===== src/rtl/engine_read_arbiter.sv =====
// rtl/engine_read_arbiter.sv - round-robin multi-engine DRAM read arbiter with ID-tagged beat return
// Optional per-engine grant counters are built when READ_ARB_PERF_EN is defined.
module engine_read_arbiter #(
    parameter int NUM_ENGINES         = 4,
    parameter int C0_C_S_AXI_ID_WIDTH = 8,
    parameter int DATA_W              = 256,
    parameter int MAX_OUTSTANDING     = 4
) (
    input  logic                                           clk,
    input  logic                                           rst,
    input  logic [NUM_ENGINES*(C0_C_S_AXI_ID_WIDTH-4)-1:0] eng_rd_id_in,
    input  logic [NUM_ENGINES*33-1:0]                      eng_rd_addr_in,
    input  logic [NUM_ENGINES*8-1:0]                       eng_rd_len_in,
    input  logic [NUM_ENGINES-1:0]                         eng_rd_info_valid_in,
    output logic [NUM_ENGINES-1:0]                         eng_rd_info_rdy_out,
    output logic [DATA_W-1:0]                              eng_rd_data_out,
    output logic [NUM_ENGINES-1:0]                         eng_rd_data_valid_out,
    input  logic [NUM_ENGINES-1:0]                         eng_rd_data_rdy_in,
    output logic [C0_C_S_AXI_ID_WIDTH-1:0]                 rd_id_out,
    output logic [32:0]                                    rd_addr_out,
    output logic [7:0]                                     rd_len_out,
    output logic                                           rd_info_valid_out,
    input  logic                                           rd_info_rdy_in,
    input  logic [DATA_W-1:0]                              rd_data_in,
    input  logic [C0_C_S_AXI_ID_WIDTH-1:0]                 rd_id_in,
    input  logic                                           rd_last_in,
    input  logic                                           rd_data_valid_in,
    output logic                                           rd_data_rdy_out,
    output logic                                           bad_id_out,
    input  logic [3:0]                                     perf_sel_in,
    output logic [31:0]                                    perf_cnt_out
);
    localparam int ID_W  = C0_C_S_AXI_ID_WIDTH;
    localparam int LID_W = ID_W - 4;
    localparam int PTR_W = (NUM_ENGINES > 1) ? $clog2(NUM_ENGINES) : 1;

    typedef enum logic [0:0] {IDLE, REQ} state_t;
    state_t state, state_next;

    logic [PTR_W-1:0]       rr_ptr, grant, grant_q;
    logic                   found;
    logic [3:0]             outstanding [NUM_ENGINES];
    logic [NUM_ENGINES-1:0] eligible, cnt_inc, cnt_dec;
    logic [LID_W-1:0]       sel_lid;
    logic [32:0]            sel_addr;
    logic [7:0]             sel_len;
    logic [3:0]             sel;
    logic                   sel_ok, req_fire, beat_fire;

    function automatic logic [PTR_W-1:0] ptr_add(input logic [PTR_W-1:0] p, input int k);
        int s;
        s = int'(p) + k;
        if (s >= NUM_ENGINES) s = s - NUM_ENGINES;
        return PTR_W'(s);
    endfunction

    always_comb begin
        for (int e = 0; e < NUM_ENGINES; e++)
            eligible[e] = eng_rd_info_valid_in[e] && (outstanding[e] < 4'(MAX_OUTSTANDING));
    end

    // First eligible engine at or after rr_ptr; saturated engines are simply passed over.
    always_comb begin
        found = 1'b0;
        grant = rr_ptr;
        for (int k = 0; k < NUM_ENGINES; k++) begin
            if (!found && eligible[ptr_add(rr_ptr, k)]) begin
                found = 1'b1;
                grant = ptr_add(rr_ptr, k);
            end
        end
    end

    always_comb begin
        sel_lid  = '0;
        sel_addr = '0;
        sel_len  = '0;
        for (int e = 0; e < NUM_ENGINES; e++) begin
            if (grant == PTR_W'(e)) begin
                sel_lid  = eng_rd_id_in[e*LID_W +: LID_W];
                sel_addr = eng_rd_addr_in[e*33 +: 33];
                sel_len  = eng_rd_len_in[e*8 +: 8];
            end
        end
    end

    always_comb begin
        state_next          = state;
        eng_rd_info_rdy_out = '0;
        case (state)
            IDLE: begin
                if (found && !rst) begin
                    eng_rd_info_rdy_out[grant] = 1'b1;
                    state_next                 = REQ;
                end
            end
            REQ: begin
                if (rd_info_rdy_in) state_next = IDLE;
            end
            default: state_next = IDLE;
        endcase
    end

    assign rd_info_valid_out = (state == REQ);
    assign req_fire          = (state == REQ) && rd_info_rdy_in;

    always_ff @(posedge clk) begin
        if (rst) begin
            state       <= IDLE;
            rr_ptr      <= '0;
            grant_q     <= '0;
            rd_id_out   <= '0;
            rd_addr_out <= '0;
            rd_len_out  <= '0;
        end else begin
            state <= state_next;
            if (state == IDLE && found) begin
                grant_q     <= grant;
                rd_id_out   <= {4'(grant), sel_lid};
                rd_addr_out <= sel_addr;
                rd_len_out  <= sel_len;
            end
            if (req_fire) rr_ptr <= ptr_add(grant_q, 1);
        end
    end

    // Beats are steered purely by the engine field of the returned ID; unknown engines are drained.
    assign sel             = rd_id_in[ID_W-1 -: 4];
    assign sel_ok          = (32'(sel) < NUM_ENGINES);
    assign eng_rd_data_out = rd_data_in;

    always_comb begin
        eng_rd_data_valid_out = '0;
        rd_data_rdy_out       = 1'b1;
        for (int e = 0; e < NUM_ENGINES; e++) begin
            if (sel == 4'(e)) begin
                eng_rd_data_valid_out[e] = rd_data_valid_in;
                rd_data_rdy_out          = eng_rd_data_rdy_in[e];
            end
        end
    end

    assign beat_fire = rd_data_valid_in && rd_data_rdy_out && rd_last_in;

    always_comb begin
        for (int e = 0; e < NUM_ENGINES; e++) begin
            cnt_inc[e] = req_fire && (grant_q == PTR_W'(e));
            cnt_dec[e] = beat_fire && (sel == 4'(e));
        end
    end

    // Decrement saturates at zero so stale last-beats after a reset cannot wrap the count.
    always_ff @(posedge clk) begin
        for (int e = 0; e < NUM_ENGINES; e++) begin
            if (rst)
                outstanding[e] <= '0;
            else if (cnt_inc[e] && !cnt_dec[e])
                outstanding[e] <= outstanding[e] + 4'd1;
            else if (cnt_dec[e] && !cnt_inc[e] && outstanding[e] != 4'd0)
                outstanding[e] <= outstanding[e] - 4'd1;
        end
    end

    always_ff @(posedge clk) begin
        if (rst)
            bad_id_out <= 1'b0;
        else if (rd_data_valid_in && !sel_ok)
            bad_id_out <= 1'b1;
    end

`ifdef READ_ARB_PERF_EN
    logic [31:0] perf_cnt [NUM_ENGINES];

    always_ff @(posedge clk) begin
        if (rst) begin
            for (int e = 0; e < NUM_ENGINES; e++) perf_cnt[e] <= '0;
            perf_cnt_out <= '0;
        end else begin
            for (int e = 0; e < NUM_ENGINES; e++)
                if (cnt_inc[e]) perf_cnt[e] <= perf_cnt[e] + 32'd1;
            perf_cnt_out <= '0;
            for (int e = 0; e < NUM_ENGINES; e++)
                if (perf_sel_in == 4'(e)) perf_cnt_out <= perf_cnt[e];
        end
    end
`else
    logic unused_perf_sel;
    assign unused_perf_sel = ^perf_sel_in;
    assign perf_cnt_out    = '0;
`endif

    logic unused_id_low;
    assign unused_id_low = ^rd_id_in[LID_W-1:0];

endmodule


===== config.mk =====
export PLATFORM = asap7
export DESIGN_NAME = engine_read_arbiter
export DESIGN_NICKNAME = d
export VERILOG_FILES = /design/src/rtl/engine_read_arbiter.sv
export SDC_FILE = /design/constraint.sdc
export NUM_CORES = 1
export LEC_CHECK = 0
export BUFFER_PORTS_ARGS = -buffer_cell BUFx2_ASAP7_75t_R
export CAP_MARGIN = 5
export CORE_AREA = 1 1 27 27.2
export CORNER = TC
export DETAILED_ROUTE_END_ITERATION = 10
export DIE_AREA = 0 0 28 28.2
export SYNTH_ARGS = -nofsm -noshare
export SYNTH_HDL_FRONTEND = slang
export SYNTH_SLANG_ARGS = --single-unit

===== constraint.sdc =====
# times in ps, capacitances in fF
create_clock -name clk -period 622 [get_ports clk]
set_input_delay 93.3 -clock clk [delete_from_list [all_inputs] [get_ports clk]]
set_output_delay 93.3 -clock clk [all_outputs]
set_load 1 [all_outputs]

==> results of run 1 <==
-- per-stage QoR --
stage	hold slack (ps)	setup WS (ps)
global route	70.7	119
detailed placement	68.6	157
finish	69.0	136
floorplan	64.8	219
global placement	67.3	163
CTS	68.8	127
-- cell families after synthesis --
kind of cell    share of synthesized area (%)
xor+xnor                                0.167
other cells                            0.0455
fa+ha+maj                               0.212
simple gates                             17.9
compound gates                           31.3
flops                                    20.3
buf+inv                                  30.1
-- critical path: stages (launching register included) --
cell	delay (ps)
DFFHQNx1	77
AO33x2	55
OA211x2	35
AO221x1	37
BUFx3	34
AND2x2	46
AND2x2	28
BUFx2	19
-- final cells by class --
type                    count  area, µm²  area share, %
multi-input cells         446       47.7           47.1
clock inverters             5      0.510          0.504
well taps                 241       7.03           6.93
tie cells                  34       1.49           1.47
repair buffers            266       19.7           19.4
inverters                  74       3.25           3.21
flip-flops and latches     67       19.6           19.3
clock buffers              11       2.13           2.10
-- routing by layer --
metal	share of wire [%]	track usage, %	vias up
M2	35	10.2	3852
M5	10	2.69	188
M7	0.90	0.417	-
M4	12	2.52	471
M1	-	-	2789
M3	40	8.99	671
M6	2.6	1.55	14
-- state kept, by name, indices dropped and copies added, names as in the netlist --
register	flops
bad_id_out	1
grant_q	2
outstanding	16
rd_addr_out	33
rd_id_out	4
rd_info_valid_out	1
rd_len_out	8
rr_ptr	2
-- report_power, final --
group	leakage (nW)	internal [mW]	total, mW	switching, mW
sequential	15.1	0.148	0.156	0.00823
combinational	66.1	0.0934	0.175	0.0818
clock	3.64	0.0731	0.134	0.0612
-- worst min path at each step --
stage / from / to / slack (ps)
2_1_floorplan: outstanding[0][3] / outstanding[0][3] / 65
3_3_place_gp: outstanding[0][3] / outstanding[0][3] / 67
3_5_place_dp: outstanding[2][0] / outstanding[2][0] / 69
4_1_cts: outstanding[2][0] / outstanding[2][0] / 69
5_1_grt: outstanding[2][0] / outstanding[2][0] / 71
6_report: outstanding[2][0] / outstanding[2][0] / 69
-- placed cells by master, fill, tap and decap left out, types with 4 or more instances in the layout --
master and count:
NOR2x1 10, DFFHQNx1 66, OR3x1 8, OA21x2 52, AND2x2 112, AOI211x1 4, OA211x2 57, AO21x1 64
AOI221x1 5, NAND2x1 10, AOI21x1 5, AND3x1 16, OR2x2 5, NAND3x1 5, AO221x1 49, BUFx3 10
BUFx8 9, BUFx2 254, OAI21x1 11, AND4x1 11, TIELOx1 34, OR4x1 4, INVx1 73
==> flow_summary_export.csv, run 1 <==
group,metric,value,unit
run_status,outcome,"complete, no violations",
yosys,syn_inst,933,
place,post-dp-hpwl,2690,µm
worst_setup_path,setup.worst_path.class,"flop to output pin",
worst_setup_path,cp_max_fo,19,
sta,clock-skew-final,4.75,ps
yosys,async_flop_share,0,%
worst_setup_path,worst-endpoint-arrival,393,ps
yosys,post-synth-top-area-cell,"BUFx2",
yosys,synth.avg_cell_area,0.103,µm²
yosys,synthesis.area,96.2,µm²
sta,finalSetupViolations,0,
yosys,yosys.cell_types.count,36,
sta,final_max_tran_viols,0,
global_routing,grt_start_max_net_pins,47,
place,numPortBuffers,254,
global_routing,grt_usage,5.15,%
sta,hold_violations,0,
clock_network,ctsResizeCount,0,
worst_hold_path,whs_path_depth,1,
yosys,ys_top_cells_by_area,"BUFx2 26%, DFFHQNx1 20%, AND2x2 10%",
floorplan,design.core.area,673,µm²
detailed_routing,wl_m4,414,µm
clock_network,tritoncts,"built",
clock_network,cts_root_buf,"BUFx8",
clock_network,cts-root-to-sink-buffers,2,
yosys,synth_sequential_area_ratio,20.3,%
detailed_routing,post_drt_wl_per_cell,3.10,µm
sta,worst_pin_slew,183,ps
power,worst_ir_drop_vdd,0.00117,V
floorplan,die_area,790,µm²
worst_setup_path,worst_setup_path_start_kind,"flop",
floorplan,die_y,28.2,µm
floorplan,start_util,14.3,%
floorplan,top_level_ports,809,
detailed_routing,vias,7985,
layout,area_growth_syn_to_layout,5.34,%
clock_network,worst_skew_pair.late_latency,59,ps
sta,max_clock_freq,2060,MHz
worst_setup_path,ff2ff_setup_slack,203,ps
yosys,synth_top_area_share,25.8,%
clock_network,tritoncts_num_sinks,67,
clock_network,htreeDepth,3,
yosys,predominant_post_synthesis_flop_cell,"DFFHQNx1",
clock_network,cts_made_buffers,9,
power,pwr_total,0.465,mW
place,dp_cells,1128,
layout,fin_util,15.1,%
clock_network,clk_transition_reported_paths,20,ps
global_routing,total_grt_overflow,0,
worst_setup_path,r2r_start,"outstanding[2][2]",
detailed_routing,detail_route.iter0.violations,177,
yosys,synthMostInstantiatedCell,"BUFx2",
worst_hold_path,tightest_hold_check_type,"flop to flop",
global_routing,grt_first_pass_wirelength,4840,µm
detailed_routing,drt-vias-per-instance,6.98,
yosys,ys_ff_latch,67,
worst_setup_path,reg2reg_to,"rd_addr_out[7]",
layout,filler_cell_count,2736,
worst_setup_path,reg2reg_depth,8,
sta,fin_setup_tns,0,ps
power,power_density,4590,nW/µm²
worst_setup_path,cp-startpoint,"outstanding[2][2]",
layout,drive_above_1_share,57.5,%
place,finalWeightedCongestion,0.537,
worst_setup_path,cp.required,529,ps
clock_network,cts_setup_buffers,0,
layout,fin_cells,1144,
layout,finish.instance_area,101,µm²
detailed_routing,drtAntennaViolNets,0,
layout,antenna_cells,0,
yosys,yosys-top-cells-count,"340 x BUFx2, 112 x AND2x2, 74 x INVx1, 67 x DFFHQNx1, 64 x AO21x1",
global_routing,vias_in_the_first_global_route,7749,
floorplan,rows,96,
detailed_routing,remaining_drc_errors,0,
sta,rsz0062_at_grt,"no",
run,max_cap_violations,0,
sta,maxSlewHeadroom,42.8,%
clock_network,ctsHoldBuffers,0,
worst_setup_path,endpoint_type_of_the_worst_setup_path,"output pin",
worst_setup_path,setup.worst_path.end,"eng_rd_info_rdy_out[2]",
sta,fraction_of_the_cycle_the_final_worst_path_needs,78.2,%
detailed_routing,routed_wl,3550,µm
place,placed_area,98.7,µm²
yosys,ys.warnings.count,1,
floorplan,die_width,28,µm
layout,final_net_count,1360,
detailed_routing,dr_wl_m3,1410,µm
power,reported_leakage_power,84.9,nW
detailed_routing,drt_pass1_iterations,4,
detailed_routing,m2Wirelength,1230,µm
sta,layout_min_cycle_time,486,ps
(Power assumes the default switching activity.)
==> inputs of run 2 (changes only) <==
Clock period 622 ps to 436 ps, I/O delays scaled along.
==> flow_summary_export.csv, run 2 (synthesis gave the netlist of run 1 again) <==
group,metric,value,unit
worst_hold_path,hold_path_startpoint,"rd_data_valid_in",
layout,most-common-layout-cells,"254 x BUFx2, 111 x AND2x2, 73 x INVx1",
worst_setup_path,setup.worst_path.class,"flop to output pin",
run_status,outcome,"complete, no violations",
detailed_routing,m2Wirelength,1230,µm
layout,drive_above_1_share,58.4,%
detailed_routing,drtAntennaViolNets,0,
worst_setup_path,critical_path.max_stage_delay,65,ps
sta,rsz0062_at_grt,"no",
detailed_routing,post_drt_wl_per_cell,3.11,µm
layout,antenna_cells,0,
worst_setup_path,r2r_start,"outstanding[2][2]",
sta,clock-skew-final,3.24,ps
global_routing,total_grt_overflow,0,
floorplan,start_util,14.3,%
sta,fraction_of_the_cycle_the_final_worst_path_needs,95.6,%
worst_setup_path,cp.required,371,ps
global_routing,grt_usage,5.27,%
worst_setup_path,worst_setup_path_start_kind,"flop",
detailed_routing,wl_m4,425,µm
sta,fin_setup_tns,0,ps
power,switching_power,0.213,mW
power,comb_power_share,36.8,%
worst_setup_path,worst-endpoint-arrival,352,ps
run,max_cap_violations,0,
layout,final_net_count,1377,
power,sw_frac_of_total,30.7,%
global_routing,grt_first_pass_wirelength,4910,µm
sta,finalSetupViolations,0,
layout,leading_cell_type_in_the_layout_fill_and_taps_excluded,"BUFx2",
detailed_routing,vias,8139,
place,post-dp-hpwl,2810,µm
clock_network,cts-root-to-sink-buffers,2,
power,reported_leakage_power,88.8,nW
floorplan,design.core.area,673,µm²
power,sequentialPowerShare,32.0,%
place,finalWeightedCongestion,0.541,
layout,filler_cell_count,2737,
global_routing,grt_start_max_net_pins,53,
layout,largest_register_ff_count,33,
worst_setup_path,endpoint_type_of_the_worst_setup_path,"output pin",
detailed_routing,dr_wl_m3,1450,µm
floorplan,die_area,790,µm²
sta,worst_pin_slew,146,ps
sta,setup_ws,19.1,ps
clock_network,tritoncts_num_sinks,67,
clock_network,worst_skew_pair.late_latency,58,ps
place,post-place-ws,29.6,ps
floorplan,top_level_ports,809,
sta,maxSlewHeadroom,54.2,%
clock_network,tritoncts,"built",
global_routing,vias_in_the_first_global_route,7898,
worst_setup_path,ff2ff_setup_slack,50,ps
power,clock_power_share,31.2,%
worst_setup_path,cp_max_fo,29,
detailed_routing,routed_wl,3610,µm
layout,reg.largest.list,"rd_addr_out (33), outstanding (16), rd_len_out (8)",
worst_setup_path,cp-startpoint,"outstanding[3][3]",
floorplan,die_width,28,µm
detailed_routing,remaining_drc_errors,0,
detailed_routing,detail_route.iter0.violations,215,
worst_hold_path,hold-path-endpoint,"bad_id_out",
place,numPortBuffers,254,
power,pwr_total,0.694,mW
clock_network,htreeDepth,3,
sta,layout_min_cycle_time,417,ps
layout,multiInputGateArea,47.8,µm²
worst_setup_path,critical_path.cell_chain,"AO33x2 > OA211x2 > AO221x1 > AND2x6 > AND2x4 > BUFx2",
clock_network,cts_made_buffers,9,
worst_setup_path,reg2reg_depth,10,
power,internal_power,0.481,mW
power,power_density,6700,nW/µm²
worst_setup_path,critical-path-top-delay-family,"compound AO/OA/AOI/OAI gates",
clock_network,clk_transition_reported_paths,17,ps
floorplan,die_y,28.2,µm
power,worst_ir_drop_vdd,0.00219,V
worst_setup_path,reg2reg_to,"rd_addr_out[28]",
worst_setup_path,critical_path.slowest_cell,"DFFHQNx1",
layout,sequential_cell_area_in_the_final_layout,19.6,µm²
sta,final_max_tran_viols,0,
sta,hold_violations,0,
worst_setup_path,critPathBufInv,1,
detailed_routing,drt_pass1_iterations,4,
sta,max_clock_freq,2400,MHz
floorplan,rows,96,
worst_hold_path,tightest_hold_check_type,"input pin to flop",
clock_network,cts_root_buf,"BUFx8",
detailed_routing,drt-vias-per-instance,7.01,
layout,register_containing_the_most_flip_flops_in_the_final_layout,"rd_addr_out",
worst_hold_path,whs_path_depth,3,
layout,area_growth_syn_to_layout,7.56,%
-- run 2: worst max path at each step --
stage	slack [ps]	endpoint	depth (start not counted)
2_1_floorplan	61	outstanding[2][2]	11
3_3_place_gp	32	outstanding[2][2]	11
3_5_place_dp	30	outstanding[2][2]	11
4_1_cts	4	eng_rd_info_rdy_out[3]	6
5_1_grt	1	eng_rd_info_rdy_out[3]	6
6_report	19	eng_rd_info_rdy_out[3]	6
-- run 2: per-layer routing --
metal	up-vias	part of all wire (%)	global-route usage [%]
M3	700	40	9.24
M1	2823	-	-
M6	14	2.7	1.55
M7	-	0.89	0.417
M4	477	12	2.52
M2	3935	34	10.4
M5	190	10	2.83
-- run 2: worst min-delay path, delay by kind of cell --
family | cells | cell delay (ps)
AO/OA/AOI/OAI | 1 | 21
AND/OR/NAND/NOR | 1 | 18
buffers and inverters | 1 | 20
-- run 2: repair_timing --
action                                  in CTS  in global routing
endpoints found under the setup margin       2                  2
setup buffers                                5                  5
gates resized for setup                      2                  1
hold buffers                                 0                  0
pin swaps                                    1                  1
-- run 2: metrics by stage --
step                      cells  utilization (%)  hold slack (ps)  instance area, µm²
after floorplan             966                -             64.8                97.7
after global placement     1135             14.8             68.2                99.5
after detailed placement   1135             14.8             68.5                99.5
after CTS                  1156             15.3             48.7                 103
after global routing       1161             15.4             50.4                 103
final                      1161             15.4             53.5                 103
-- run 2: power groups by stage --
stage	clock, mW	sequential, mW	combinational, mW
floorplan	0	0.223	0.230
global placement	0	0.228	0.254
detailed placement	0	0.228	0.257
CTS	0.224	0.222	0.259
global route	0.231	0.222	0.271
finish	0.217	0.222	0.255
-- run 2: area by class of cell --
cell class | count | share of cell area [%]
clock inverter | 3 | 0.240
timing repair buffer | 283 | 20.6
multi-input combinational | 446 | 46.2
sequential | 67 | 18.9
clock buffer | 13 | 2.68
tap | 241 | 6.79
inverter | 74 | 3.14
tie | 34 | 1.44
==> inputs of run 3 (changes only) <==
Settings changed: MAX_ROUTING_LAYER set to M5, TNS_END_PERCENT set to 1.
==> flow_summary_export.csv, run 3 (synthesis gave the netlist of run 1 again) <==
group,metric,value,unit
run_status,outcome,"complete, no violations",
detailed_routing,routed_wl,3580,µm
layout,finish.instance_area,103,µm²
detailed_routing,drtAntennaViolNets,0,
power,worst_ir_drop_vdd,0.00161,V
clock_network,cts_root_buf,"BUFx8",
worst_hold_path,tightest_hold_check_type,"input pin to flop",
floorplan,start_util,14.3,%
power,power_density,6700,nW/µm²
layout,register_containing_the_most_flip_flops_in_the_final_layout,"rd_addr_out",
worst_setup_path,cp.required,371,ps
sta,final_max_tran_viols,0,
worst_setup_path,endpoint_type_of_the_worst_setup_path,"output pin",
global_routing,grt_usage,6.84,%
place,post-place-ws,30.7,ps
sta,setup_ws,18.0,ps
detailed_routing,remaining_drc_errors,0,
global_routing,vias_in_the_first_global_route,7799,
sta,finalSetupViolations,0,
detailed_routing,m2Wirelength,1280,µm
worst_setup_path,critical_path.cell_chain,"AO33x2 > OA211x2 > AO221x1 > AND2x6 > AND2x4 > BUFx2",
floorplan,top_level_ports,809,
clock_network,ctsHoldBuffers,0,
layout,leading_cell_type_in_the_layout_fill_and_taps_excluded,"BUFx2",
global_routing,grt_start_max_net_pins,53,
global_routing,grt_first_pass_wirelength,4920,µm
layout,reg.largest.list,"rd_addr_out (33), outstanding (16), rd_len_out (8)",
sta,max_clock_freq,2390,MHz
worst_setup_path,critical_path.slowest_cell,"DFFHQNx1",
detailed_routing,post_drt_wl_per_cell,3.09,µm
power,reported_leakage_power,88.5,nW
clock_network,tritoncts_num_sinks,67,
detailed_routing,wl_m4,485,µm
detailed_routing,detail_route.iter0.violations,202,
clock_network,worst_skew_pair.late_latency,58,ps
detailed_routing,dr_wl_m3,1460,µm
sta,hold_violations,0,
worst_setup_path,worst-endpoint-arrival,353,ps
layout,final_net_count,1375,
detailed_routing,vias,8052,
sta,maxSlewHeadroom,55.9,%
layout,drive_above_1_share,58.3,%
place,finalWeightedCongestion,0.600,
sta,fraction_of_the_cycle_the_final_worst_path_needs,95.9,%
worst_setup_path,setup.worst_path.class,"flop to output pin",
detailed_routing,drt_pass1_iterations,5,
layout,most-common-layout-cells,"254 x BUFx2, 111 x AND2x2, 73 x INVx1",
run,max_cap_violations,0,
global_routing,total_grt_overflow,0,
layout,area_growth_syn_to_layout,7.38,%
layout,largest_register_ff_count,33,
worst_setup_path,critical_path.max_stage_delay,67,ps
sta,clock-skew-final,3.27,ps
place,placed_area,99.5,µm²
layout,fin_util,15.3,%
sta,rsz0062_at_grt,"yes",
clock_network,tritoncts,"built",
sta,layout_min_cycle_time,418,ps
layout,antenna_cells,0,
place,numPortBuffers,254,
clock_network,clk_transition_reported_paths,17,ps
sta,fin_setup_tns,0,ps
worst_setup_path,worst_setup_path_start_kind,"flop",
detailed_routing,drt-vias-per-instance,6.95,
floorplan,die_y,28.2,µm
clock_network,cts-root-to-sink-buffers,2,
worst_setup_path,cp_max_fo,29,
floorplan,design.core.area,673,µm²
place,post-dp-hpwl,2810,µm
floorplan,die_area,790,µm²
floorplan,rows,96,
sta,worst_pin_slew,141,ps
floorplan,die_width,28,µm
clock_network,cts_made_buffers,9,
clock_network,htreeDepth,3,
power,pwr_total,0.692,mW
run 3: cell types whose count changed in the layout (fill, tap and decap cells not counted):
cell / change
BUFx3: -2
run 3: area by class of cell:
type / count / area [µm²]
fillers: 2729 / 570
repair buffers: 281 / 21.2
clock buffers: 13 / 2.77
well taps: 241 / 7.03
clock inverters: 3 / 0.248
multi-input cells: 446 / 47.8
inverters: 74 / 3.25
flip-flops and latches: 67 / 19.6
tie cells: 34 / 1.49
run 3: timing repair:
| item | in CTS | in global routing |
|---|---|---|
| resized for setup | 2 | 1 |
| setup buffers | 4 | 4 |
| endpoints found under the setup margin | 2 | 2 |
| pin swaps | 1 | 1 |
| gates cloned | 0 | 0 |
run 3: stage by stage:
stage / std cells / hold WS (ps)
after global routing: 1159 / 49.9
after CTS: 1155 / 48.9
after global placement: 1135 / 68.2
after floorplan: 966 / 64.8
after detailed placement: 1135 / 69.0
final: 1159 / 53.8
run 3: worst paths after layout:
| check | slack (ps) | from | endpoint | depth (start not counted) |
|---|---|---|---|---|
| setup / recovery | 18 | outstanding[3][3] | eng_rd_info_rdy_out[3] | 6 |
| hold / removal | 54 | rd_data_valid_in | bad_id_out | 3 |
| setup reg to reg | 58 | grant_q[0] | outstanding[2][2] | 10 |
| hold reg to reg | 70 | outstanding[2][0] | outstanding[2][0] | 1 |
run 3: power by group:
part | internal (mW) | switching, mW | total (mW)
registers | 0.211 | 0.0106 | 0.222
logic | 0.137 | 0.118 | 0.254
clock network | 0.133 | 0.0835 | 0.216
run 3: worst max-delay path, delay by kind of cell (launching register included):
family | cells | cell delay (ps)
flip-flops | 1 | 67
AO/OA/AOI/OAI | 3 | 126
buffers and inverters | 1 | 19
AND/OR/NAND/NOR | 2 | 70
run 3: metal layers:
| layer | up-vias | GRT usage [%] | share of wire [%] |
|---|---|---|---|
| M4 | 641 | 3.00 | 14 |
| M1 | 2819 | - | - |
| M5 | 0 | 2.75 | 10 |
| M7 | - | - | 0 |
| M3 | 723 | 9.40 | 41 |
| M2 | 3869 | 10.9 | 36 |
| M6 | 0 | - | 0 |
